### src/rtl/serial_adder_pkg.sv
// serial_adder_pkg: FSM state encoding and default operand width for serial_adder.
package serial_adder_pkg;
  typedef enum logic [1:0] {IDLE, SHIFT, DONE} state_t;
  localparam int WIDTH_DEF = 8;
endpackage

### src/rtl/serial_adder_fulladder.sv
// fulladder: one-bit full adder used as the serial adder's datapath.
module fulladder (
  input  logic a,
  input  logic b,
  input  logic c,
  output logic s,
  output logic cout
);
  assign s    = a ^ b ^ c;
  assign cout = (a & b) | (c & (a ^ b));
endmodule

### src/rtl/serial_adder.sv
// serial_adder: LSB-first bit-serial adder, WIDTH cycles per operation.
// Define SERIAL_ADDER_OVF_EN to add the signed-overflow output ovf.
module serial_adder
  import serial_adder_pkg::*;
#(
  parameter int WIDTH = WIDTH_DEF
) (
  input  logic             clk,
  input  logic             reset,
  input  logic             start,
  input  logic [WIDTH-1:0] a,
  input  logic [WIDTH-1:0] b,
  input  logic             cin,
  output logic             busy,
  output logic             done,
  output logic [WIDTH-1:0] sum,
  output logic             cout
`ifdef SERIAL_ADDER_OVF_EN
  ,
  output logic             ovf
`endif
);
  localparam int CW = $clog2(WIDTH);
  localparam logic [CW-1:0] LAST = CW'(WIDTH - 1);
  state_t           r_state;
  logic [CW-1:0]    r_cnt;
  logic [WIDTH-1:0] r_a, r_b, r_sh, r_sum;
  logic             r_carry, r_cout;
  logic             w_s, w_co;
  logic             w_last;
  fulladder u_fa (.a(r_a[0]), .b(r_b[0]), .c(r_carry), .s(w_s), .cout(w_co));
  assign w_last = r_cnt == LAST;
  // Results are published only on the final shift edge so sum never shows partial bits.
  always_ff @(posedge clk) begin
    if (reset) begin
      r_state <= IDLE;
      r_cnt   <= '0;
      r_carry <= 1'b0;
      r_sum   <= '0;
      r_cout  <= 1'b0;
    end else if (r_state == SHIFT) begin
      r_a     <= r_a >> 1;
      r_b     <= r_b >> 1;
      r_sh    <= {w_s, r_sh[WIDTH-1:1]};
      r_carry <= w_co;
      r_cnt   <= w_last ? '0 : r_cnt + 1'b1;
      if (w_last) begin
        r_state <= DONE;
        r_sum   <= {w_s, r_sh[WIDTH-1:1]};
        r_cout  <= w_co;
      end
    end else if (start) begin
      r_state <= SHIFT;
      r_a     <= a;
      r_b     <= b;
      r_carry <= cin;
      r_cnt   <= '0;
    end else begin
      r_state <= IDLE;
    end
  end
`ifdef SERIAL_ADDER_OVF_EN
  logic r_ovf;
  // On the last shift the registered carry is the carry into the MSB.
  always_ff @(posedge clk) begin
    if (reset) r_ovf <= 1'b0;
    else if (r_state == SHIFT && w_last) r_ovf <= r_carry ^ w_co;
  end
  assign ovf = r_ovf;
`endif
  assign busy = r_state == SHIFT;
  assign done = r_state == DONE;
  assign sum  = r_sum;
  assign cout = r_cout;
endmodule

### config.mk
export PLATFORM = asap7
export DESIGN_NAME = serial_adder
export DESIGN_NICKNAME = d
export VERILOG_FILES = /design/src/rtl/serial_adder_pkg.sv /design/src/rtl/serial_adder_fulladder.sv /design/src/rtl/serial_adder.sv
export SDC_FILE = /design/constraint.sdc
export NUM_CORES = 1
export LEC_CHECK = 0
export BUFFER_PORTS_ARGS = -buffer_cell BUFx4_ASAP7_75t_R
export CORE_MARGIN = 2
export CORE_UTILIZATION = 55
export CORNER = TC
export CTS_BUF_LIST = BUFx16f_ASAP7_75t_R
export DETAILED_ROUTE_END_ITERATION = 16
export GPL_TIMING_DRIVEN = 0
export HOLD_SLACK_MARGIN = 3.0
export PLACE_DENSITY = 0.79
export SYNTH_ARGS = -nofsm -noshare
export SYNTH_HDL_FRONTEND = slang
export SYNTH_HIERARCHICAL = 1
export SYNTH_MINIMUM_KEEP_SIZE = 0
export SYNTH_SLANG_ARGS = --single-unit
### constraint.sdc
# times in ps, capacitances in fF
create_clock -name clk -period 390 [get_ports clk]
set_clock_uncertainty 20 [all_clocks]
set_input_delay 58.5 -clock clk [delete_from_list [all_inputs] [get_ports clk]]
set_output_delay 58.5 -clock clk [all_outputs]
set_load 2 [all_outputs]
* Yosys cells after proc, flatten, opt, wreduce, memory -nomap -nowiden *
Index checks and enable logic that the tools add are counted.

operators by class
  add/subtract/negate cells = 1
  eq/ne operators = 4
  mux-type cells = 12
  bitwise logic cells = 6
  reductions and logical operators = 4

operator list
  kind                 count
  $mux 8               2
  $mux 7               2
  $mux 3               3
  $reduce_and 2->1     3
  $mux 2               2
  $add 3x1->3 const B  1
  $eq 3x3->1 const B   1
  $mux 1               3
  $and 1x1->1          2
  $eq 2x1->1 const B   1
  $eq 2x2->1 const B   1
  $ne 2x1->1 const B   1
  $reduce_bool 2->1    1
  $xor 1x1->1          2
  $not 1->1            1
  $or 1x1->1           1

word-level totals
  register bits after elaboration = 39
  input port bits = 20

* Depth between registers and ports, before layout *
Gate-level depths: netlist of run 1.

  depth after elaboration = 4
  mapped depth = 6
  gate-level depth less buffers = 5

* Hierarchy *
The synthesis of run 1 kept the hierarchy.

modules (own cells, without submodules)
  module        times used  cells each  area each (um^2)  sequential area each (um^2)
  serial_adder  1           208         25.675            11.081
  fulladder     1           3           0.350             0.000

* Worst setup path before layout of run 1 *
OpenSTA, ideal clock, no wires.

  kind = reg2reg
  from = register r_state[0]
  to = register r_a[7]
  setup time = 21.2 ps
  data arrival time = 199.8 ps
  required time = 348.8 ps
  path slack = 149.0 ps
  cell stages (with the launch flop) = 6
  path buffers = 1
  period minus slack after synthesis = 241.0 ps
  cells stage by stage = DFFHQNx1 > INVx3 > AO21x1 > AND2x2 > BUFx4f > OAI21x1

on the way
  cells in the longest elaborated chain, start to end = 3

ends and longest elaborated chain
  what                         RTL line            source
  start: declaration           serial_adder.sv:25  state_t r_state;
  start signal: assignment     serial_adder.sv:36  r_state <= IDLE;
  start signal: assignment     serial_adder.sv:48  r_state <= DONE;
  start signal: assignment     serial_adder.sv:53  r_state <= SHIFT;
  $eq 2x1->1 *                 serial_adder.sv:41  end else if (r_state == SHIFT) begin
  $reduce_bool 2->1 (no line)  -
  $reduce_and 2->1 (no line)   -
  end signal: assignment       serial_adder.sv:42  r_a <= r_a >> 1;
  end: declaration             serial_adder.sv:27  logic [WIDTH-1:0] r_a, r_b, r_sh, r_sum;

Every way passes the cells marked *; elsewhere a longest branch is shown, timed or not.
A chain may end at the register's enable or synchronous reset.

* Worst setup path in the final report of run 1 *
  from = register r_state[0]
  to = output busy

on the way
  cells in the longest elaborated chain, start to end = 1

ends and longest elaborated chain
  what              RTL line            source
  $eq 2x1->1        serial_adder.sv:71  assign busy = r_state == SHIFT;
  end: declaration  serial_adder.sv:14  output logic busy,

Every way passes these cells.

==> results of run 1 <==
-- path summary, 6_finish.rpt --
check                   from  endpoint  slack, ps  depth (start not counted)
hold / removal        r_a[7]    r_a[7]         33                          1
hold reg to reg       r_a[7]    r_a[7]         33                          1
setup reg to reg  r_state[0]    r_a[3]        136                          5
setup / recovery  r_state[0]      busy         91                          4
-- metrics by stage --
step                      cells  power [uW]
final                       297         344
after global routing        297         353
after CTS                   297         345
after detailed placement    289         209
after global placement      289         208
after floorplan             211         198
-- synth_stat cells (all sizes together) --
library cell | count | area (um2)
AND2 | 2 | 0.175
AND3 | 16 | 1.40
AO21 | 15 | 1.31
AO221 | 1 | 0.146
AOI21 | 14 | 1.63
BUF | 12 | 1.24
DFFHQN | 38 | 11.1
FA | 1 | 0.204
INV | 45 | 2.10
NAND2 | 17 | 1.55
NOR2 | 1 | 0.0875
OA21 | 24 | 2.45
OA211 | 11 | 1.28
OAI21 | 3 | 0.350
OR2 | 1 | 0.0875
OR3 | 6 | 0.525
OR4 | 4 | 0.408
-- routing by layer --
metal / GRT usage (%) / vias to the layer above / part of all wire [%] / wire length [um]
M1: - / 758 / - / -
M2: 10.4 / 958 / 40 / 194
M3: 10.0 / 80 / 48 / 230
M4: 2.29 / 23 / 6.8 / 33
M5: 2.49 / 0 / 5.0 / 24
M6: 0 / 0 / 0 / 0
M7: 0 / - / 0 / 0
-- sequential cells by signal (all words and copies together) (netlist names) --
signal / cells
r_sh: 7
r_a: 8
sum: 8
r_carry: 1
r_cnt: 3
r_b: 8
cout: 1
r_state: 2
-- worst max-delay path, stage by stage, from the launching register on --
cell and delay, ps:
DFFHQNx1_ASAP7_75t_R 75, INVx3_ASAP7_75t_R 26, NAND2x2_ASAP7_75t_R 31, INVx2_ASAP7_75t_R 17, BUFx4_ASAP7_75t_R 30
-- final cells by class --
type / instances / area (um2)
clock inverters: 3 / 0.160
plain buffers: 12 / 1.24
multi-input cells: 116 / 11.6
flip-flops and latches: 38 / 11.1
inverters: 45 / 2.10
well taps: 48 / 1.40
fillers: 241 / 11.8
clock buffers: 5 / 1.60
repair buffers: 30 / 3.06
-- kinds of logic (layout without fill, tap and decap cells) --
kind of cell / count (synthesis) / after routing
buffers and inverters: 57 / 95
adder cells (fa/ha/maj): 1 / 1
flip-flops: 38 / 38
AND/OR/NAND/NOR: 47 / 47
AO/OA/AOI/OAI: 68 / 68
-- power by group through the flow --
stage / logic (uW) / clock network (uW) / registers (uW)
floorplan: 48.7 / 0 / 149
global placement: 58.0 / 0 / 150
detailed placement: 58.5 / 0 / 151
CTS: 58.9 / 138 / 148
global route: 62.0 / 142 / 149
finish: 59.0 / 137 / 148
==> impl_metrics.ini, run 1 <==
[clock_network]
cts.repair_timing.setup_buffer_count = 0
cts_max_level = 2
clkTransAtPathRegs_ps = 10
root_buffer_master = BUFx16f_ASAP7_75t_R
holdBufCountCts = 0
count_of_clock_tree_sinks = 38
cts-root-to-sink-buffers = 2
cts-buffers-inserted = 5
worst_skew_pair.late_latency_ps = 40
cts.repair.resized = 0
tritoncts = built

[cells_and_area]
final_cell_mix = INVx1_ASAP7_75t_R, DFFHQNx1_ASAP7_75t_R, BUFx4_ASAP7_75t_R
design.final.nets = 269
synthToLayoutAreaGrowth_pct = 23.9
final_common_cell = INVx1_ASAP7_75t_R
drive_above_1_share_pct = 37.3
num_antenna_cells = 0
layout.core_utilization_pct = 73.1
final_area_um2 = 32.3

[floorplan]
die_width_um = 10.9
fp.coreArea_um2 = 44.1
die-area_um2 = 118
initial_core_util_pct = 59.0
std_cell_rows = 24
die_h_um = 10.9
io_pins = 31

[synthesis]
synthCells = 211
compound_gate_fraction_of_synth_area_pct = 27.6
ys_seq_elements = 38
synthXorXnorAreaFrac_pct = 0
combinational_family_with_the_most_area_after_synthesis = compound AO/OA/AOI/OAI gates
syn_area_per_cell_um2 = 0.123
synth_fa_ha_area_share_pct = 0.784
post_synthesis_instance_area_um2 = 26.0
yosysSeqAreaShare_pct = 42.6
yosys.cell_types.count = 24
synth.net_count = 232
synthesis.yosys.warnings = 33
synthSimpleGateAreaFrac_pct = 16.2

[routing]
ant_nets = 0
drc = 0
drt_via_density = 6.12
detail_route.wirelength_um = 482
vias = 1819
dr.first_iter.drc_count = 45
first_pass_iters = 2
wl_per_cell_um = 1.62

[setup_path]
worst_setup_path_start_kind = register
worst-path-max-fanout = 9
worst_ep_arrival_time_ps = 221
crit_type = reg -> out
critPathRequiredTime_ps = 312
critPathCaptureType = primary output

[sta]
max_slew.worst_pin.slew_ps = 68.7
fin_tns_setup_ps = 0
finalSetupViolCount = 0
report.final.slew_viol_count = 0
setup_slack_ps = 90.8
achievable-frequency_mhz = 3340
rsz0062_at_grt = false
hold-worst-slack_ps = 32.7
final.min_clock_period_ps = 299
timing.final.crit_share_pct = 76.7
slew-limit-headroom_pct = 78.5
hold_viol = 0

[power_and_ir_drop]
pwr-share-seq_pct = 43.0
total_switching_power_uw = 83.6
power_density_nw_per_um2 = 10700
internal_power_uw = 260
combinationalPowerShare_pct = 17.2
power.static_leakage_uw = 0.0308
fraction_of_power_spent_switching_nets_pct = 24.3
peakVddDrop_mv = 2.74
share_clk_of_total_power_pct = 39.9

[place]
pre_cts_setup_slack_ps = 132
port_buffers = 30
dp_hpwl_um = 361
gpl.final_weighted_congestion = 0.509
placedInstanceArea_um2 = 30.5

[grt]
grt_overflow = 0
grt_pass1_wl_um = 792
grt_max_degree = 12
groute.usage.overall_pct = 5.17
first_global_vias = 1740

[min_path]
min-delay-path-class = reg -> reg

[job]
maxCapViolCount = 0

[status]
outcome = finished, final reports clean
Power figures use the tool's default switching activity.
==> inputs of run 2 (changes only) <==
--- a/config.mk
+++ b/config.mk
@@ -5,15 +5,16 @@
 export SDC_FILE = /design/constraint.sdc
 export NUM_CORES = 1
 export LEC_CHECK = 0
+export ABC_AREA = 1
 export BUFFER_PORTS_ARGS = -buffer_cell BUFx4_ASAP7_75t_R
 export CORE_MARGIN = 2
-export CORE_UTILIZATION = 55
+export CORE_UTILIZATION = 52
 export CORNER = TC
 export CTS_BUF_LIST = BUFx16f_ASAP7_75t_R
 export DETAILED_ROUTE_END_ITERATION = 16
 export GPL_TIMING_DRIVEN = 0
 export HOLD_SLACK_MARGIN = 3.0
-export PLACE_DENSITY = 0.79
+export PLACE_DENSITY = 0.77
 export SYNTH_ARGS = -nofsm -noshare
 export SYNTH_HDL_FRONTEND = slang
 export SYNTH_HIERARCHICAL = 1
==> constraint.sdc (replaced) <==
# times in ps, capacitances in fF
create_clock -name clk -period 260 [get_ports clk]
set_clock_uncertainty 20 [all_clocks]
set_input_delay 39 -clock clk [delete_from_list [all_inputs] [get_ports clk]]
set_output_delay 39 -clock clk [all_outputs]
set_load 2 [all_outputs]
==> run 2 against run 1 <==
  * Total power increased by 60%
  * First-iteration DRC count grew 11%
  * Largest cell class unchanged
  * Routed wire length rose by 4.8%
  * Global-route usage decreased by 0.43 points
==> impl_metrics.ini, run 2 <==
[routing]
wl_per_cell_um = 1.47
dr.first_iter.drc_count = 50
drc = 0
ant_nets = 0
drt_via_density = 5.70
drt-m2-wl_um = 220
m4_length_um = 33
detail_route.wirelength_um = 505
vias = 1954
detailroute.wirelength.m3_um = 228
first_pass_iters = 4

[cells_and_area]
num_antenna_cells = 0
synthToLayoutAreaGrowth_pct = 25.1
final_area_um2 = 37.5
drive_above_1_share_pct = 23.9
final_common_cell = OAI21x1_ASAP7_75t_R
design.final.nets = 310
final_cell_mix = OAI21x1_ASAP7_75t_R, NAND2x1_ASAP7_75t_R, INVx1_ASAP7_75t_R
non_filler_cells_in_the_finished_layout = 343

[power_and_ir_drop]
power_density_nw_per_um2 = 14600
peakVddDrop_mv = 5.71
power.static_leakage_uw = 0.0325

[synthesis]
post_synthesis_instance_area_um2 = 30.0
synth_flop_cell = DFFHQNx1_ASAP7_75t_R
fraction_of_synthesized_cell_area_taken_by_the_top_area_cell_type_pct = 36.9
synthesis.yosys.warnings = 33
synth_area_leader_cell = DFFHQNx1_ASAP7_75t_R
synth_top_cells_by_count = OAI21x1_ASAP7_75t_R, NAND2x1_ASAP7_75t_R, INVx1_ASAP7_75t_R
syn_area_per_cell_um2 = 0.125
yosysSeqAreaShare_pct = 36.9
ys_seq_elements = 38
asyncSetResetFlopFracSynth_pct = 0
netlist_top_cells_area = DFFHQNx1_ASAP7_75t_R, OAI21x1_ASAP7_75t_R, NAND2x1_ASAP7_75t_R
synth.net_count = 262
yosys.cell_count.top_type = OAI21x1_ASAP7_75t_R
yosys.cell_types.count = 19
synthCells = 241

[floorplan]
initial_core_util_pct = 54.8
die_width_um = 11.6
std_cell_rows = 27
fp.coreArea_um2 = 54.7
die_h_um = 11.6
die-area_um2 = 134
io_pins = 31

[sta]
achievable-frequency_mhz = 3960
timing.final.crit_share_pct = 97.0
final.min_clock_period_ps = 252
report.final.slew_viol_count = 0
slew-limit-headroom_pct = 61.6
max_slew.worst_pin.slew_ps = 123
finalSetupViolCount = 0
rsz0062_at_grt = false
fin_tns_setup_ps = 0
hold_viol = 0

[place]
gpl.final_weighted_congestion = 0.533
placedInstanceArea_um2 = 34.5
dp_cells = 324
port_buffers = 29
dp_hpwl_um = 371

[min_path]
min-delay-path-class = in -> reg

[clock_network]
root_buffer_master = BUFx16f_ASAP7_75t_R
count_of_clock_tree_sinks = 38
cts_max_level = 2
tritoncts = built
worst_skew_pair.late_latency_ps = 40
clkTransAtPathRegs_ps = 11
cts-root-to-sink-buffers = 2
cts-buffers-inserted = 5
holdBufCountCts = 0

[grt]
grt_overflow = 0
grt_max_degree = 11
first_global_vias = 1834
groute.usage.overall_pct = 4.74
grt_pass1_wl_um = 835

[setup_path]
worst-path-max-fanout = 10
worst_setup_path_start_kind = register
worst_ep_arrival_time_ps = 258
critPathCaptureType = register
critPathRequiredTime_ps = 265
crit_type = reg -> reg

[status]
outcome = finished, final reports clean

[job]
maxCapViolCount = 0
run 2: cell count changes after synthesis, sizes merged, moves of 4 or more:
cell   change
AND3      -16
NAND2     +29
NAND3      +9
NOR2       +6
OA21      -23
OA211     -11
OAI21     +45
OR3        -6
OR4        -4
run 2: power breakdown:
| part | switching (uW) | leakage, uW | internal (uW) | total, uW |
|---|---|---|---|---|
| sequential | 16.7 | 0.00857 | 213 | 229 |
| combinational | 72.0 | 0.0213 | 47.6 | 120 |
| clock | 66.8 | 0.00261 | 134 | 201 |
| total | 155 | 0.0325 | 394 | 550 |
run 2: stage by stage:
step	setup slack [ps]	utilization [%]	total power, uW	hold slack (ps)
after global routing	1.76	68.6	566	11.1
after global placement	-12.1	63.1	345	30.9
after detailed placement	-15.0	63.1	346	31.5
after CTS	-1.38	67.2	548	12.2
after floorplan	7.45	-	329	27.7
final	7.72	68.6	550	11.3
run 2: cell type report:
| class | count | area (um2) |
|---|---|---|
| Tap cell | 54 | 1.57 |
| Fill cell | 309 | 17.2 |
| Timing Repair Buffer | 41 | 4.02 |
| Buffer | 13 | 1.39 |
| Clock inverter | 2 | 0.0875 |
| Inverter | 45 | 2.16 |
| Multi-Input combinational cell | 145 | 15.6 |
| Clock buffer | 5 | 1.60 |
| Sequential cell | 38 | 11.1 |
run 2: cell families after synthesis:
kind of cell | synth area share, %
flops | 36.9
compound gates | 29.5
buf+inv | 11.2
simple gates | 21.7
fa+ha+maj | 0.680
run 2: per-layer routing:
| metal | track usage (%) | share of wire, % | up-vias |
|---|---|---|---|
| M7 | 0 | 0 | - |
| M6 | 0 | 0 | 0 |
| M5 | 1.69 | 4.6 | 0 |
| M4 | 2.00 | 6.5 | 21 |
| M3 | 8.72 | 45 | 66 |
| M2 | 10.7 | 44 | 1019 |
| M1 | - | - | 848 |
run 2: final timing paths:
check	from	to	slack, ps	cells after the start
max	r_state[0]	r_a[3]	8	6
min	a[7]	r_a[7]	11	3
max reg2reg	r_state[0]	r_a[3]	8	6
min reg2reg	r_sh[4]	r_sh[3]	30	1
run 2: critical path: stages (launching register included):
cell                  delay, ps
DFFHQNx1_ASAP7_75t_R         65
INVx3_ASAP7_75t_R            19
BUFx3_ASAP7_75t_R            26
AOI21x1_ASAP7_75t_R          27
BUFx2_ASAP7_75t_R            48
OAI21x1_ASAP7_75t_R          18
OAI21x1_ASAP7_75t_R          10
run 2: timing repair:
item                       CTS  global route
pin swaps                    1             1
resized for setup            8             3
setup buffers                4             8
setup endpoints to repair   14            12
==> inputs of run 3 (changes only) <==
--- a/config.mk
+++ b/config.mk
@@ -15,6 +15,7 @@
 export GPL_TIMING_DRIVEN = 0
 export HOLD_SLACK_MARGIN = 3.0
 export PLACE_DENSITY = 0.77
+export SETUP_SLACK_MARGIN = 2.0
 export SYNTH_ARGS = -nofsm -noshare
 export SYNTH_HDL_FRONTEND = slang
 export SYNTH_HIERARCHICAL = 1
==> constraint.sdc (replaced) <==
# times in ps, capacitances in fF
create_clock -name clk -period 260 [get_ports clk]
set_clock_uncertainty 20 [all_clocks]
set_input_delay 39 -clock clk [delete_from_list [all_inputs] [get_ports clk]]
set_output_delay 39 -clock clk [all_outputs]
set_load 5 [all_outputs]
==> run 3 against run 2 <==
  * Routed wire length down 0.59%
  * Total power down 0.30%
  * Critical path depth down 2
  * Combinational power about the same
  * Largest cell class unchanged
  * Highest routed layer unchanged
==> impl_metrics.ini, run 3 (synthesis gave the netlist of run 2 again) <==
[power_and_ir_drop]
fraction_of_power_spent_switching_nets_pct = 28.4
pwr-share-seq_pct = 41.9
peakVddDrop_mv = 5.74
power.static_leakage_uw = 0.0319
share_clk_of_total_power_pct = 36.6
power_density_nw_per_um2 = 14800
combinationalPowerShare_pct = 21.5
total_switching_power_uw = 155
internal_power_uw = 393

[cells_and_area]
design.final.nets = 305
final_common_cell = OAI21x1_ASAP7_75t_R
multi_input_comb_area_um2 = 15.6
layout.core_utilization_pct = 67.8
final_cell_mix = OAI21x1_ASAP7_75t_R, NAND2x1_ASAP7_75t_R, INVx1_ASAP7_75t_R
num_antenna_cells = 0
area.sequential_um2 = 11.1
fillerInstances = 314
synthToLayoutAreaGrowth_pct = 23.6
drive_above_1_share_pct = 22.5

[place]
dp_hpwl_um = 371
gpl.final_weighted_congestion = 0.533
port_buffers = 29
pre_cts_setup_slack_ps = -15.0

[sta]
finalSetupViolCount = 0
achievable-frequency_mhz = 3960
max_slew.worst_pin.slew_ps = 123
fin_tns_setup_ps = 0
hold-worst-slack_ps = 11.4
timing.final.crit_share_pct = 97.0
final.min_clock_period_ps = 252
setup_slack_ps = 7.69
slew-limit-headroom_pct = 61.6
rsz0062_at_grt = true
hold_viol = 0
report.final.slew_viol_count = 0

[clock_network]
cts-buffers-inserted = 5
cts_max_level = 2
tritoncts = built
worst_skew_pair.late_latency_ps = 40
clkTransAtPathRegs_ps = 10
cts-root-to-sink-buffers = 2
root_buffer_master = BUFx16f_ASAP7_75t_R
count_of_clock_tree_sinks = 38

[routing]
ant_nets = 0
dr.first_iter.drc_count = 49
first_pass_iters = 2
drt_via_density = 5.72
drc = 0
wl_per_cell_um = 1.49
vias = 1935
detail_route.wirelength_um = 502

[floorplan]
die_width_um = 11.6
die-area_um2 = 134
die_h_um = 11.6
initial_core_util_pct = 54.8
std_cell_rows = 27
fp.coreArea_um2 = 54.7
io_pins = 31

[min_path]
min_from = a[7]
min_to = r_a[7]
min-delay-path-class = in -> reg
hold_depth = 3

[setup_path]
worstPathBufferInverterCount = 3
timing.critical_path.depth = 4
cpMaxStageDelayCell = DFFHQNx1_ASAP7_75t_R
worst_ep_arrival_time_ps = 193
critical_path.top_delay_family = buffers and inverters
critPathCaptureType = primary output
reg2reg_slack_ps = 9
reg2reg_depth = 7
worst_setup_path_start_kind = register
rr_startpoint = r_state[0]
critPathRequiredTime_ps = 201
delay_of_the_slowest_cell_on_the_worst_path_ps = 53
worst-path-max-fanout = 10
critical_path.cell_chain = BUFx6f > BUFx3 > NOR2x1 > BUFx4
worst_r2r_endpoint = r_b[7]
crit_type = reg -> out

[grt]
grt_overflow = 0
grt_max_degree = 11
grt_pass1_wl_um = 835
groute.usage.overall_pct = 4.73
first_global_vias = 1848

[status]
outcome = finished, final reports clean

[job]
maxCapViolCount = 0
==> run 3: cell type report <==
class,instances,share of cell area (%)
clock buffer,5,4.32
clock inverter,2,0.236
buffer,12,3.38
multi-input combinational,145,42.1
timing repair buffer,37,10.1
inverter,45,5.74
sequential,38,29.9
tap,54,4.25
==> run 3: stage by stage <==
stage	cells	total power (uW)	instance area, um2
5_1_grt	338	564	37.1
3_3_place_gp	324	346	34.5
6_report	338	548	37.1
3_5_place_dp	324	346	34.5
2_1_floorplan	241	329	30.0
4_1_cts	336	549	36.8
==> run 3: how the worst max path moves through the flow <==
stage,endpoint,startpoint,slack [ps]
after floorplan,r_a[7],r_state[0],7
after global placement,r_b[7],r_state[0],-12
after detailed placement,r_b[7],r_state[0],-15
after CTS,r_sh[6],r_state[1],-4
after global routing,done,r_state[1],1
final,done,r_state[1],8
==> run 3: power by group through the flow <==
stage	combinational [uW]	clock, uW	sequential, uW
global placement	112	0	233
finish	118	201	229
floorplan	97.1	0	232
CTS	117	202	230
detailed placement	113	0	233
global route	125	209	231
==> run 3: per-layer routing <==
layer / global-route usage (%) / wire (um) / vias up
M3: 8.72 / 231 / 69
M2: 10.7 / 216 / 1007
M7: 0 / 0 / -
M4: 2.00 / 30 / 21
M6: 0 / 0 / 0
M1: - / - / 838
M5: 1.69 / 23 / 0
==> run 3: repair_timing <==
item | 4_1_cts | 5_1_grt
setup buffers | 5 | 3
resized for setup | 5 | 5
pin swaps | 1 | 0
endpoints found under the setup margin | 14 | 14
hold buffers | 0 | 0
==> run 3: tightest hold or removal path, delay by kind of cell <==
family | cells | cell delay, ps
AO/OA/AOI/OAI | 1 | 9
buffers and inverters | 1 | 22
AND/OR/NAND/NOR | 1 | 13
